===== src/rtl/bt_mod_pkg.sv =====
// Shared constants for the FSK bit modulator: FSM state codes and default half-periods.
// States are plain 2-bit constants so older tools and netlists see a fixed encoding.
package bt_mod_pkg;

  localparam logic [1:0] IDLE = 2'd0;
  localparam logic [1:0] ARM  = 2'd1;
  localparam logic [1:0] SEND = 2'd2;

  localparam int DEF_HALF0 = 4;
  localparam int DEF_HALF1 = 2;

endpackage


===== src/rtl/bt_fsk_osc.sv =====
// Half-period counter and square-wave toggle driving the RF switch; held low while disabled.
// A restart zeroes the counter but keeps the output level, so bit changes stay phase-continuous.
module bt_fsk_osc #(
  parameter int HALF0 = 4,
  parameter int HALF1 = 2,
  parameter int CNT_W = 8
) (
  input  logic clock,
  input  logic reset,
  input  logic enable,
  input  logic bit_sel,
  input  logic restart,
  output logic mod_out
);

  logic [CNT_W-1:0] half_cnt;
  logic [CNT_W-1:0] half_lim;

  assign half_lim = bit_sel ? CNT_W'(HALF1 - 1) : CNT_W'(HALF0 - 1);

  always_ff @(posedge clock or negedge reset) begin
    if (!reset) begin
      half_cnt <= '0;
      mod_out  <= 1'b0;
    end else if (!enable) begin
      half_cnt <= '0;
      mod_out  <= 1'b0;
    end else if (restart) begin
      // oscillator step skipped on a bit boundary
      half_cnt <= '0;
    end else if (half_cnt == half_lim) begin
      half_cnt <= '0;
      mod_out  <= ~mod_out;
    end else begin
      half_cnt <= half_cnt + 1'b1;
    end
  end

endmodule


===== src/rtl/bt_fsk_bit_modulator.sv =====
// Serialises a payload LSB-first, one bit per data-rate edge, as binary FSK on mod_out.
// Edge detect, FSM, shift register and bit counter live here; the square wave is in bt_fsk_osc.
module bt_fsk_bit_modulator
  import bt_mod_pkg::*;
#(
  parameter int PAYLOAD_W = 32,
  parameter int LEN_W     = 6,
  parameter int HALF0     = DEF_HALF0,
  parameter int HALF1     = DEF_HALF1,
  parameter int CNT_W     = 8
) (
  input  logic                 clock,
  input  logic                 reset,
  input  logic                 rate_in,
  input  logic                 start,
  input  logic [PAYLOAD_W-1:0] payload,
  input  logic [LEN_W-1:0]     length,
  output logic                 busy,
  output logic                 done,
  output logic                 bit_out,
  output logic                 mod_out
);

  logic [1:0]           state;
  logic                 rate_q;
  logic                 tick;
  logic [PAYLOAD_W-1:0] sreg;
  logic [LEN_W-1:0]     bits_left;
  logic                 len_ok;
  logic                 load_bit;
  logic                 last_tick;
  logic                 osc_en;
  logic                 osc_restart;

  assign tick        = rate_in ^ rate_q;
  assign len_ok      = (length != '0) && (length <= LEN_W'(PAYLOAD_W));
  assign load_bit    = tick && ((state == ARM) || ((state == SEND) && (bits_left != '0)));
  assign last_tick   = tick && (state == SEND) && (bits_left == '0);
  assign osc_en      = (state == SEND) && !last_tick;
  assign osc_restart = (state == SEND) && tick;

  always_ff @(posedge clock or negedge reset) begin
    if (!reset) rate_q <= 1'b0;
    else        rate_q <= rate_in;
  end

  always_ff @(posedge clock or negedge reset) begin
    if (!reset) begin
      state     <= IDLE;
      sreg      <= '0;
      bits_left <= '0;
      busy      <= 1'b0;
      done      <= 1'b0;
      bit_out   <= 1'b0;
    end else begin
      done <= 1'b0;
      case (state)
        IDLE: begin
          // a coincident tick is deliberately ignored here
          if (start && len_ok) begin
            sreg      <= payload;
            bits_left <= length;
            busy      <= 1'b1;
            state     <= ARM;
          end
        end
        ARM, SEND: begin
          if (load_bit) begin
            bit_out   <= sreg[0];
            sreg      <= {1'b0, sreg[PAYLOAD_W-1:1]};
            bits_left <= bits_left - 1'b1;
            state     <= SEND;
          end else if (last_tick) begin
            done    <= 1'b1;
            busy    <= 1'b0;
            bit_out <= 1'b0;
            state   <= IDLE;
          end
        end
        default: state <= IDLE;
      endcase
    end
  end

  bt_fsk_osc #(
    .HALF0 (HALF0),
    .HALF1 (HALF1),
    .CNT_W (CNT_W)
  ) u_osc (
    .clock   (clock),
    .reset   (reset),
    .enable  (osc_en),
    .bit_sel (bit_out),
    .restart (osc_restart),
    .mod_out (mod_out)
  );

endmodule


===== config.mk =====
export PLATFORM = asap7
export DESIGN_NAME = bt_fsk_bit_modulator
export DESIGN_NICKNAME = d
export VERILOG_FILES = /design/src/rtl/bt_mod_pkg.sv /design/src/rtl/bt_fsk_osc.sv /design/src/rtl/bt_fsk_bit_modulator.sv
export SDC_FILE = /design/constraint.sdc
export NUM_CORES = 1
export LEC_CHECK = 0
export ABC_AREA = 1
export BUFFER_PORTS_ARGS = -buffer_cell BUFx2_ASAP7_75t_R
export CAP_MARGIN = 20
export CELL_PAD_IN_SITES_DETAIL_PLACEMENT = 0
export CELL_PAD_IN_SITES_GLOBAL_PLACEMENT = 1
export CORE_MARGIN = 0.5
export CORE_UTILIZATION = 25
export CORNER = BC
export CTS_BUF_LIST = BUFx16f_ASAP7_75t_R
export CTS_CLUSTER_SIZE = 12
export DETAILED_ROUTE_END_ITERATION = 16
export GPL_ROUTABILITY_DRIVEN = 1
export GPL_TIMING_DRIVEN = 1
export PLACE_DENSITY = 0.56
export SLEW_MARGIN = 30
export SYNTH_ARGS = -nofsm -noshare
export SYNTH_HDL_FRONTEND = slang
export SYNTH_SLANG_ARGS = --single-unit

===== constraint.sdc =====
# times in ps, capacitances in fF
create_clock -name clock -period 460 [get_ports clock]
set_clock_uncertainty 5 [all_clocks]
set_input_delay 46 -clock clock [delete_from_list [all_inputs] [get_ports clock]]
set_output_delay 46 -clock clock [all_outputs]
set_load 2 [all_outputs]

After elaboration in Yosys (flattened, before gate mapping)
Cells that the tools add are included.
Word-level totals
  bits in read-only memories: 0
  latch bits: 0
  word-level logic and storage cells: 70
  flip-flop bits (word level): 53
  output and inout bits: 4
  memories: 0
  bits in writable memories: 0
  bits of input ports: 42
Cells by class
  equal/unequal tests: 10
  div/mod/pow operators: 0
  $lt $le $gt $ge: 1
  reduce and logical (&&, ||, !) cells: 21
  bitwise operators: 2
  muxes and demuxes: 25
  multiply operators: 0
  $add $sub $neg: 2
  shift operators: 0
Operators with widths (count)
  32-bit 2-to-1 mux: 2
  32-bit case mux with 2 select lines: 1
  8-bit 2-to-1 mux: 3
  6-bit 2-to-1 mux: 2
  2-bit inequality test, second input constant: 6
  6-bit case mux with 2 select lines: 1
  6-bit nonzero test: 2
  1-bit 2-to-1 mux: 10
  8-bit by 1-bit adder with 8-bit output, second input constant: 1
  8-bit == test: 1
  2-bit 2-to-1 mux: 4
  1-bit logical AND: 7
  6-bit less-or-equal comparator, second input constant: 1
  6-bit logical NOT: 1
  2-bit AND reduction: 3
  6-bit by 1-bit subtractor with 6-bit output, second input constant: 1
  2-bit case mux with 2 select lines: 1
  4-bit AND reduction: 1
  2-bit nonzero test: 2
  3-bit inequality test, second input constant: 1
  3-bit AND reduction: 1
  2-bit by 1-bit == test with 1-bit output, second input constant: 1
  2-bit == test, second input constant: 1
  2-bit logical NOT: 1
  other kinds (6): 6

Depth between registers and ports, before layout
Gate-level depths: netlist of run 1.
  depth after elaboration: 7
  mapped depth: 10
  mapped depth without buffers: 9

Hierarchy
From an unflattened synthesis of run 1, not the netlist that was laid out.
Unflattened totals
  cell total of the unflattened synthesis: 399
  area, all modules: 50.870 um^2
Modules (own cells, without submodules)
  bt_fsk_bit_modulator: times used 1, cells an instance 347, sequential area each 16.680 um^2, area each 42.792 um^2
  bt_fsk_osc: times used 1, cells an instance 52, sequential area each 3.412 um^2, area each 8.077 um^2

Least setup slack after synthesis of run 1
No wires, ideal clock.
  path kind: register -> register
  from: register state[1]
  to: register sreg[19]
  period minus slack after synthesis: 218.1 ps
  slack: 241.9 ps
  arrival time: 198.1 ps
  cell stages (with the launch flop): 11
  path buffers: 2
  library setup time: 15.0 ps
  required time: 440.0 ps
  cells stage by stage: DFFASRHQNx1 INVx3 NAND2x2 NOR2x2 INVx3 OAI21x1 NOR2x2 BUFx12f BUFx6f OAI21x1 NAND2x2
Between the ends
  cells in the longest elaborated chain, start to end: 6
  elaborated cells between the ends (all ways): 12
  classes of those cells: eq/ne (4); mux (1); reduce/logical (7)
Ends and longest elaborated chain
  start: declaration: RTL line bt_fsk_bit_modulator.sv:24  | logic [1:0] state;
  start signal: assignment: RTL line bt_fsk_bit_modulator.sv:49  | state <= IDLE;
  start signal: assignment: RTL line bt_fsk_bit_modulator.sv:64  | state <= ARM;
  start signal: assignment: RTL line bt_fsk_bit_modulator.sv:72  | state <= SEND;
  2-bit == test: RTL line bt_fsk_bit_modulator.sv:37, bt_fsk_bit_modulator.sv:57
  1-bit logical AND: RTL line bt_fsk_bit_modulator.sv:37  | assign load_bit = tick && ((state == ARM) || ((state == SEND) && (bits_left != '0)));
  1-bit logical OR: RTL line bt_fsk_bit_modulator.sv:37
  1-bit logical AND: RTL line bt_fsk_bit_modulator.sv:37
  2-bit inequality test (no line)
  3-bit AND reduction (no line)
  end signal: assignment: RTL line bt_fsk_bit_modulator.sv:61  | sreg <= payload;
  end signal: assignment: RTL line bt_fsk_bit_modulator.sv:70  | sreg <= {1'b0, sreg[PAYLOAD_W-1:1]};
  end: declaration: RTL line bt_fsk_bit_modulator.sv:27  | logic [PAYLOAD_W-1:0] sreg;
Parallel ways exist; a longest one is shown, timed or not.
A chain may end at the register's enable or synchronous reset.

Final worst setup path of run 1
  from: register state[1]
  to: register sreg[8]
The elaborated chain is that of the path after synthesis.

==> results of run 1 <==
==> cell type report <==
type | count | area, µm² | share of cell area, %
clock buffers | 5 | 1.60 | 2.35
clock inverters | 2 | 0.146 | 0.214
inverters | 63 | 2.93 | 4.29
multi-input cells | 258 | 33.9 | 49.7
flip-flops and latches | 53 | 20.1 | 29.4
well taps | 114 | 3.32 | 4.87
tie cells | 53 | 2.32 | 3.40
repair buffers | 51 | 3.92 | 5.75
==> through the flow <==
step	hold WS, ps	area [µm²]	total power, µW	util [%]
floorplan	24.1	62.3	1190	-
global placement	33.5	66.5	1200	28.0
detailed placement	33.4	66.5	1210	28.0
CTS	6.94	68.2	1380	28.7
global route	7.75	68.2	1420	28.7
finish	8.77	68.2	1370	28.7
==> placed cells by master, fill, tap and decap left out, drive strengths merged, types with 15 or more instances in the layout <==
cell and count:
TIEHI 53, AND3 39, BUF 56, OAI21 52
DFFASRHQN 53, INV 65, NAND2 51, AO21 37
NAND3 39, NOR2 15
==> routing by layer <==
metal,share of wire [%],up-vias,GRT usage [%]
M2,43,2137,13.1
M3,49,132,10.8
M5,2.3,0,1.37
M4,5.5,36,1.45
M7,0,-,0
M1,-,1383,-
M6,0,0,0
==> logic make-up after synthesis <==
kind of cell           after synthesis
flip-flops                          53
AND/OR/NAND/NOR                    155
buffers and inverters               88
other                                1
AO/OA/AOI/OAI                       97
XOR/XNOR                             6
==> power by group <==
part / total, µW / switching, µW / internal, µW / leakage, µW
Sequential: 288 / 35.2 / 252 / 0.00586
Combinational: 911 / 604 / 307 / 0.0277
Clock: 171 / 69.4 / 101 / 0.00173
Total: 1370 / 709 / 660 / 0.0353
==> critical path, stage by stage (launching register included) <==
cell         delay, ps
DFFASRHQNx1         56
INVx3               13
NAND2x2             51
NOR2x2              25
INVx3               13
OAI21x1             14
NOR2x2              15
BUFx3               46
OAI21x1             19
NAND2x2             13
==> flip-flops by register name, summed over array words and instances (netlist names) <==
register and flops:
done 1, rate_q 1, state 2, sreg 32, bit_out 1, busy 1, u_osc.half_cnt 8, u_osc.mod_out 1
bits_left 6
==> worst paths after layout <==
check                                    endpoint  depth (start not counted)
max in group asynchronous                sreg[22]                          1
worst max register to register            sreg[8]                          9
worst max-delay path                      sreg[8]                          9
worst min register to register               busy                          1
min in group asynchronous       u_osc.half_cnt[5]                          1
worst min-delay path                       rate_q                          1
==> run summary, run 1 <==
In this run the vertical extent of the chip is 16.5 µm. Setup violations remaining at the end of the flow were counted as 0. The register-to-register setup slack was 132 ps. Based on the critical path, the design can be clocked at up to 3050 MHz. The M4 wirelength from detailed routing was 62 µm; the share of flip-flops with an asynchronous set or reset after synthesis was 100%. Buffers added to address setup during post-CTS repair amount to 0. At the placement stage, the worst setup path has a slack of 150 ps.

The run gives 132 ps as the final worst slack. The power density over the cells works out to 20,100 mW/mm². The repair_antennas step left the layout with diodes totalling 0. Wire segments on M3 add up to 547 µm in the final route.

For the global placer's final weighted congestion, the log shows 0.504. The run finished with clean final reports. After synthesis, the largest area contributor takes up 33.5% of total cell area.

The count of endpoints failing hold in the final timing report came out at 0. For this block, the routed nets add up to 1130 µm of wire. The tools report the Yosys warning count as 1. For the endpoint arrival time on the critical path, the log shows 341 ps. The area added between synthesis and finish was 13.7%. At the worst endpoint, the required time is 474 ps.

Across all layers, the routed design uses 3,688 vias. Floorplan row count: 57. Class of the worst hold path: input port to flip-flop. The part of the Yosys area used for sequential elements was 33.5%; the count of clock tree sinks was 53.

The tools report the kind of start point of the critical path as a flip-flop. The core outline area is 238 µm², and the average size of a mapped cell is 0.150 µm². The total placed cells including tap cells is 592.

The synthesized netlist occupies a cell area of 60.0 µm². Headroom to the max-slew limit came out at 39.8%. The count of boundary I/O pins was 46; the xor and xnor area share after synthesis was 1.60%. By area the synthesized netlist is led by DFFASRHQNx1, NAND3x2, OAI21x1. By count the netlist is led by INVx1, DFFASRHQNx1, OAI21x1. The clock tree synthesis step divided the H-tree into 2 levels. The most critical setup path has its startpoint at state[1]. Detailed placement ended at an HPWL of 757 µm. Clock tree synthesis inserted a total of 5 buffers. The first-pass GRT wire length was 1860 µm; the max capacitance violation total was 0. Dividing the detail-routed wire length by the instance count gives 1.88 µm.

STA classifies the critical path endpoint as a flip-flop. INVx1 is the most common cell in the netlist. For the finished layout, the period the worst path requires is 328 ps.

Of all cell types, the one taking the most synthesized area is DFFASRHQNx1. After detailed routing, the number of vias per cell comes to 6.16. The startpoint of the worst register-to-register path is state[1].

The die is 16.5 µm wide. Across the VDD grid, the largest voltage drop is 3.90 mV. The tools report the root buffer cell as BUFx16f. The synthesized netlist devotes 37.9% of its cell area to simple gates. After detailed routing, the number of remaining DRC violations is 0. The number of distinct library cell variants in the gate-level netlist after synthesis was 31. The run gives 0 as the total congestion overflow after global routing. The analysis attributes to cell leakage a power of 0.0353 µW. Synthesis inferred 53 register bits. The tools report the total routing resource utilization after global routing as 5.47%. TritonCTS built the clock tree. Final-report max-slew violation count: 0. Dividing the final minimum period by the clock period gives 71.3%. The count of non-filler cells in the finished layout is 599, and the violation count after the first detailed-route iteration is 56. For this run, the detailed router's first-pass iteration total came to 4. The number of gates resized after CTS was 0. The run gives 527 as the final layout net count. In the synthesized netlist the dominant register cell turns out to be DFFASRHQNx1. The synthesized netlist devotes 17.0% of its cell area to compound gates.

Along the worst path, the maximum fanout reaches 38. Number of global-route vias before repair: 3,788. Pin slew with the least headroom to its limit: 192 ps. Counting along the longest clock path gives a buffer depth of 2. The detail route stage leaves a number of antenna-violating nets equal to 0. Main combinational cell family by area after synthesis: simple AND/OR/NAND/NOR gates. Fill cells in the final layout number 1,082.

After detailed routing, the wire length on M2 is 489 µm. The critical path is of the flip-flop to flip-flop type. Setup repair after global routing left no endpoint under its margin. After clock tree synthesis, the flow added hold-fix buffers numbering 0. Clock-pin slew reported for the worst setup and hold paths after clock tree synthesis: 10 ps. Cells with a size suffix above 1 make up 29.7% of the layout. Synthesis produced 400 cells. The logs give 25.3% for the initial standard-cell utilization of the core and 54 for the pin count of the biggest net entering global routing. Clock latency on the worst-skew pair, taken at its later pin, is 34 ps. Summed over all failing endpoints, the final setup total negative slack is 0 ps. The startpoint identified for the worst hold timing path is rate_in. Buffers placed on the I/O ports in this run total 45.

For the area of the die, the log shows 272 µm². After Yosys synthesis, full adders, half adders and majority gates account for 0% of the synthesized area.
Note: power is estimated with default switching activity, not from simulation.
==> run 2, diff against run 1 <==
ABC_AREA = 0   (was 1)
PLACE_DENSITY = 0.58   (was 0.56)
clock period = 260 ps   (was 460 ps; I/O delays follow)
==> run summary, run 2 <==
The flow ran to the end, and the final reports show no timing, DRC or antenna violations. The tools report the max capacitance violation total as 0. The share of the core filled with cells was 32.1%. The tools report the violation count after the first detailed-route iteration as 82. Setup violations remaining at the end of the flow were counted as 0. The data required time of the critical path is 272 ps.

For the total routing resource utilization after global routing, the log shows 5.16%. For this design, the slowest cell found on the critical path is DFFASRHQNx1. Wires add up to 720 µm.

The core outline area came out at 149 µm². For this design the static power due to leakage is 0.0222 µW. The most used flip-flop cell after synthesis is DFFASRHQNx1. After clock tree synthesis, the setup repair step added 0 buffers. The tools report the number of global-route vias before repair as 2,454.

For the worst supply voltage drop on vdd, the log shows 5.71 mV. The mapped netlist covers 38.1 µm². Number of buffers added by the clock tree synthesis step: 5. Counting flops with an async set or reset pin after synthesis yields a share of 100%. The kind of cell with the highest combined delay along the critical path is compound AO/OA/AOI/OAI gates. The remaining max-slew budget at the tightest pin is 43.5%.

The worst reg-to-reg path cell count was 6; the global placer's final weighted congestion was 0.518. More flip-flops sit in one register than any other, and that register is sreg. TritonCTS built the clock tree. In the post-synthesis netlist, the biggest area contributors are DFFASRHQNx1, AOI22x1, OA21x2. The worst register-to-register path begins at bits_left[2]. In this run the tool buffered the top-level ports with 45 buffer cells. The endpoint arrival time on the critical path was 258 ps; the power density over the cells was 30,800 mW/mm².

The synthesized design spends more area on one cell type than any other, namely DFFASRHQNx1. The clock passes through at most 2 buffers. For the count of boundary I/O pins, the log shows 46. Worst slack on hold paths: 1.53 ps. In this run the worst path has a maximum fanout of 33.

The initial standard-cell utilization of the core is 25.6%, and the part of the Yosys area used for sequential elements is 52.7%. After global routing the overflow that remains totals 0. The die is 13.4 µm wide. For this design, the sink count on the clock tree is 53. The tree is rooted in a BUFx16f. The routed layout has 2,580 vias.

The register with the most flip-flops in the layout has 32 of them. In this run the most critical hold path is launched from payload[25]. Leading cell type by number of instances after synthesis: DFFASRHQNx1. The capture instance of the worst register-to-register path was sreg[31].

Synthesis handed over a netlist of 223 instances. Relative to the synthesized area, the layout overhead comes to 25.2%. The top cell types in the final layout, fill and taps aside, are DFFASRHQNx1, TIEHIx1, BUFx2, OA21x2, AOI22x1. At the later pin of the worst-skew pair, clock insertion delay measures 33 ps.

The critical path class was flip-flop to flip-flop. The kind of end point of the critical path is a flip-flop. Derived from the worst setup path, the maximum achievable clock frequency is 4070 MHz. Counting I/O delays and the setup requirement, the final critical path takes 246 ps. After detailed routing, the number of remaining DRC violations is 0. The antenna violation net count after detailed routing came out at 0. The net count of the finished layout is 366.

The largest registers in the layout are sreg: 32 flops, u_osc.half_cnt: 8 flops, bits_left: 6 flops. For the number of inserted filler cells in the final layout, the log shows 740. The tools report the worst min-delay path endpoint as sreg[25]. Area of the die: 178 µm². The synthesized design contains 53 register bits.

The routed wirelength normalized by instance count was 1.73 µm; the pin slew with the least headroom to its limit was 181 ps. Overall power consumption after layout is estimated at 1470 µW. For this run, the detailed router's first-pass iteration total came to 3. The floorplan row count was 45; the die extent in y was 13.4 µm. The number of buffers and inverters on the critical path is 1. Synthesis instantiated 32 different standard cells from the library. The largest single stage delay on the critical path is 51 ps. The number of antenna diodes was 0. Detailed placement ended at an HPWL of 514 µm. Counting instances, the worst hold path has a depth of 2. Of the available clock period, the critical path in the final layout requires 94.5%. The top cell type by area accounts for 52.7% of the synthesized area. The total negative slack was 0 ps. In this run the worst hold path is classified as input port to flip-flop. CTS built an H-tree with a depth of 2. The final-report max-slew violation count was 0; the clock-pin slew reported for the worst setup and hold paths after clock tree synthesis was 11 ps. The logs give 0 for the count of endpoints failing hold in the final timing report and 1170 µm for the first-pass GRT wire length. The Yosys warning count was 1.

Setup repair after global routing left no endpoint under its margin. After detailed routing, the number of vias per cell comes to 6.22. Dividing the synthesized area by the synthesized cell count gives 0.171 µm². Layout cell share with drive strength beyond 1: 36.0%. Entering global routing, the biggest net connects 54 pins. Register-to-register setup slack: 14 ps.

The tools report the count of instances resized after the clock tree is built as 0. Kind of start point of the critical path: a flip-flop. The signal on the critical path passes through AND4x1 -> AOI211x1 -> OA21x2 -> NOR2x2 -> BUFx6f -> AO32x1. By count the netlist is led by DFFASRHQNx1, OA21x2, AOI22x1.
==> run 2: cell types whose count changed after synthesis, moves of 6 or more <==
| cell | before | now |
|---|---|---|
| INVx1 | 58 | 19 |
| NAND2x2 | 34 | 0 |
| AND2x2 | 3 | 9 |
| AND3x1 | 39 | 10 |
| BUFx2 | 14 | 3 |
| NOR2x1 | 12 | 3 |
| OA21x2 | 2 | 34 |
| NAND2x1 | 17 | 5 |
| NAND3x1 | 9 | 0 |
| AOI22x1 | 0 | 30 |
| NAND3x2 | 30 | 0 |
| AO21x1 | 37 | 7 |
| OAI21x1 | 52 | 4 |
==> run 2: final cells by class <==
type,count,area [µm²],area share (%)
sequential,53,20.1,42.1
multi-input combinational,138,15.8,33.1
timing repair buffer,54,4.27,8.95
tap,90,2.62,5.50
tie,53,2.32,4.85
clock buffer,5,1.60,3.36
inverter,19,0.831,1.74
clock inverter,3,0.219,0.458
==> run 2: cell families (layout without fill, tap and decap cells) <==
logic type | count (synthesis) | after routing | synth area share (%)
DFF | 53 | 53 | 52.7
other | 1 | 53 | 0.115
AOI/OAI and AO/OA | 87 | 87 | 27.5
buffers and inverters | 31 | 81 | 5.81
xor gates and xnor gates | 8 | 8 | 3.40
and+or+nand+nor | 43 | 43 | 10.5
==> run 2: power breakdown <==
| group | total [µW] | internal, µW | switching (µW) |
|---|---|---|---|
| Sequential | 577 | 460 | 116 |
| Combinational | 591 | 310 | 281 |
| Clock | 303 | 181 | 122 |
==> run 2: metal layers <==
layer | wire (µm) | track usage, %
M6 | 0 | 0
M5 | 21 | 1.71
M3 | 353 | 9.98
M4 | 44 | 1.53
M2 | 301 | 12.0
M7 | 0 | 0
==> run 2: metrics by stage <==
stage | cells | worst slack (ps) | cell area, µm²
floorplan | 275 | 46.9 | 40.4
global placement | 405 | 29.1 | 45.8
detailed placement | 405 | 28.1 | 45.8
CTS | 414 | 28.0 | 47.7
global route | 415 | 8.62 | 47.7
finish | 415 | 14.4 | 47.7
==> run 2: worst max path at each step <==
stage                       from      endpoint  slack (ps)  cells after the start
floorplan           bits_left[2]      sreg[12]          47                      8
global placement    bits_left[2]  bits_left[4]          29                      7
detailed placement     length[0]      sreg[28]          28                      8
CTS                 bits_left[2]      sreg[31]          28                      6
global route        bits_left[2]      sreg[31]           9                      6
finish              bits_left[2]      sreg[31]          14                      6
==> run 2: what timing repair did <==
action / CTS / global route
endpoints found under the setup margin: 0 / 0
endpoints found under the hold margin: 1 / 1
hold buffers: 1 / 1
==> run 3, diff against run 2 <==
PLACE_DENSITY = default   (was 0.58)
PLACE_DENSITY_LB_ADDON = 0.15   (was default)
==> run summary, run 3 (synthesis gave the netlist of run 2 again) <==
The flow ran to the end, and the final reports show no timing, DRC or antenna violations. The worst pin sits at a relative slew slack of 43.0%. In the final timing run, aggregate negative setup slack is 0 ps. The layout cell share with drive strength beyond 1 is 38.6%, and the CTS H-tree depth is 2. The tools report the count of endpoints failing hold in the final timing report as 0. STA classifies the critical path endpoint as a flip-flop. Origin of the worst setup path: bits_left[3]. More flip-flops sit in one register than any other, and that register is sreg. The die extent in y is 13.4 µm. The violation count after the first detailed-route iteration is 81.

After floorplanning, the core was sized to cover 149 µm². The number of global-route vias before repair was 2,409. STA classifies the critical path startpoint as a flip-flop. Dividing the detail-routed wire length by the instance count gives 1.79 µm.

For this block, the routed nets add up to 764 µm of wire. The clock-pin slew reported for the worst setup and hold paths after clock tree synthesis was 11 ps. The area growth from synthesis to layout is 27.4%. The HPWL after detailed placement came out at 538 µm. The highest attainable clock frequency is 4160 MHz. TritonCTS built the clock tree. The class of the worst hold path is input port to flip-flop. The number of antenna diodes is 0, and the floorplan row count is 45.

Clock tree synthesis selected as its root buffer the cell BUFx16f. Across all layers, the routed design uses 2,621 vias. Setup repair after global routing left no endpoint under its margin. The run gives 0 as the antenna violation net count after detailed routing. Measured along the x axis, the die boundary spans 13.4 µm.

No sink is reached through more buffers than the 2 on the longest clock path. The number of cells on the worst reg-to-reg path is 6. Setup violation total in the final timing report: 0. The total DRC errors in the routed layout is 0. The worst register-to-register path begins at bits_left[3].

The largest registers in the layout are sreg: 32 flops, u_osc.half_cnt: 8 flops, bits_left: 6 flops. At the pin with the least slew margin, the transition time is 182 ps. The worst setup path is of the flip-flop to flip-flop kind. In the layout the commonest cells are BUFx2, DFFASRHQNx1, TIEHIx1, OA21x2, AOI22x1. Of all nets on the critical path, the largest fanout is 13.

At the worst endpoint, the arrival time is 255 ps. The worst hold path begins at payload[9]. Using the TritonRoute via totals, the vias-per-cell ratio works out to 6.14. Subtracting the final worst setup slack from the clock period gives 240 ps. The number of setup buffers added after CTS is 0. The cell depth of the worst hold path was 2. The area of the die came out at 178 µm².

The total routing resource utilization after global routing is 5.55%, and the global placer's final weighted congestion is 0.516. The logs give 274 ps for the data required time of the critical path and 1220 µm for the first-pass GRT wire length. Power spread over the standard cell area amounts to 30,400 mW/mm².

Hold is met by 1.72 ps. For this design the static power due to leakage is 0.0227 µW. Leaving out fill and tap cells, the most frequent cell in the layout is BUFx2. The first detailed-routing pass ran for 2 iterations. Once the clock tree was built, the resizer swapped 0 gates to a different size. The register with the most flip-flops in the layout has 32 of them. The pin count of the biggest net entering global routing was 54. The worst-skew pair later-pin latency is 34 ps, and the ratio of final minimum period to clock period is 92.4%.

In the final design database the tool counted 379 nets. After global routing the overflow that remains totals 0. Counting the buffers created by CTS gives 5. The initial standard-cell utilization of the core came out at 25.6%.

The count of buffers added on input and output ports is 45. The quantity of hold-fixing buffers added after cts was 1; the count of boundary I/O pins was 46. The tools report the worst supply voltage drop on vdd as 5.97 mV. The setup check on the worst reg-to-reg path leaves a slack of 20 ps. CTS saw 53 sinks. The run gives 0 as the max capacitance violation total. The final-report max-slew violation count came out at 0.
-- run 3: cell types whose count changed in the layout (fill, tap and decap cells not counted) --
cell / before / now
BUFx2: 47 / 58
INVx2: 0 / 1
INVx1: 20 / 19
INVx5: 1 / 0
BUFx3: 3 / 6
BUFx6f: 4 / 3
-- run 3: final timing paths --
path	endpoint
min in group asynchronous	sreg[8]
worst min register to register	busy
worst max-delay path	sreg[31]
max in group asynchronous	u_osc.half_cnt[7]
worst min-delay path	sreg[9]
worst max register to register	sreg[31]
-- run 3: through the flow --
stage / instances / utilization [%] / total power, µW / setup WS, ps / cell area (µm²)
after floorplan: 275 / - / 1110 / 46.9 / 40.4
after global placement: 407 / 30.8 / 1180 / 27.3 / 45.9
after detailed placement: 407 / 30.8 / 1180 / 24.2 / 45.9
after CTS: 415 / 32.0 / 1480 / 22.1 / 47.7
after global routing: 427 / 32.6 / 1530 / 9.13 / 48.6
final: 427 / 32.6 / 1480 / 19.7 / 48.6
-- run 3: cell type report --
class / instances / area (µm²)
repair buffers: 67 / 5.19
multi-input cells: 138 / 15.8
well taps: 90 / 2.62
tie cells: 53 / 2.32
inverters: 19 / 0.831
clock buffers: 5 / 1.60
clock inverters: 2 / 0.131
fillers: 723 / 100
flip-flops and latches: 53 / 20.1
-- run 3: worst max-delay path, stage by stage, from the launching register on --
cell         delay [ps]
DFFASRHQNx1          49
AND4x1               32
AOI211x1             17
OA21x2               37
NOR2x2               32
BUFx6f               25
AO32x1               21
-- run 3: where the power goes --
group | internal, µW | switching, µW | total [µW]
logic | 315 | 283 | 599
clock network | 179 | 120 | 298
registers | 461 | 118 | 578
total | 954 | 521 | 1480
-- run 3: routing by layer --
| layer | up-vias | GRT usage, % | wire, µm |
|---|---|---|---|
| M7 | - | 0 | 0 |
| M6 | 0 | 0 | 0 |
| M5 | 0 | 2.29 | 23 |
| M4 | 33 | 1.79 | 49 |
| M3 | 114 | 9.69 | 345 |
| M2 | 1503 | 13.6 | 345 |
| M1 | 971 | - | - |
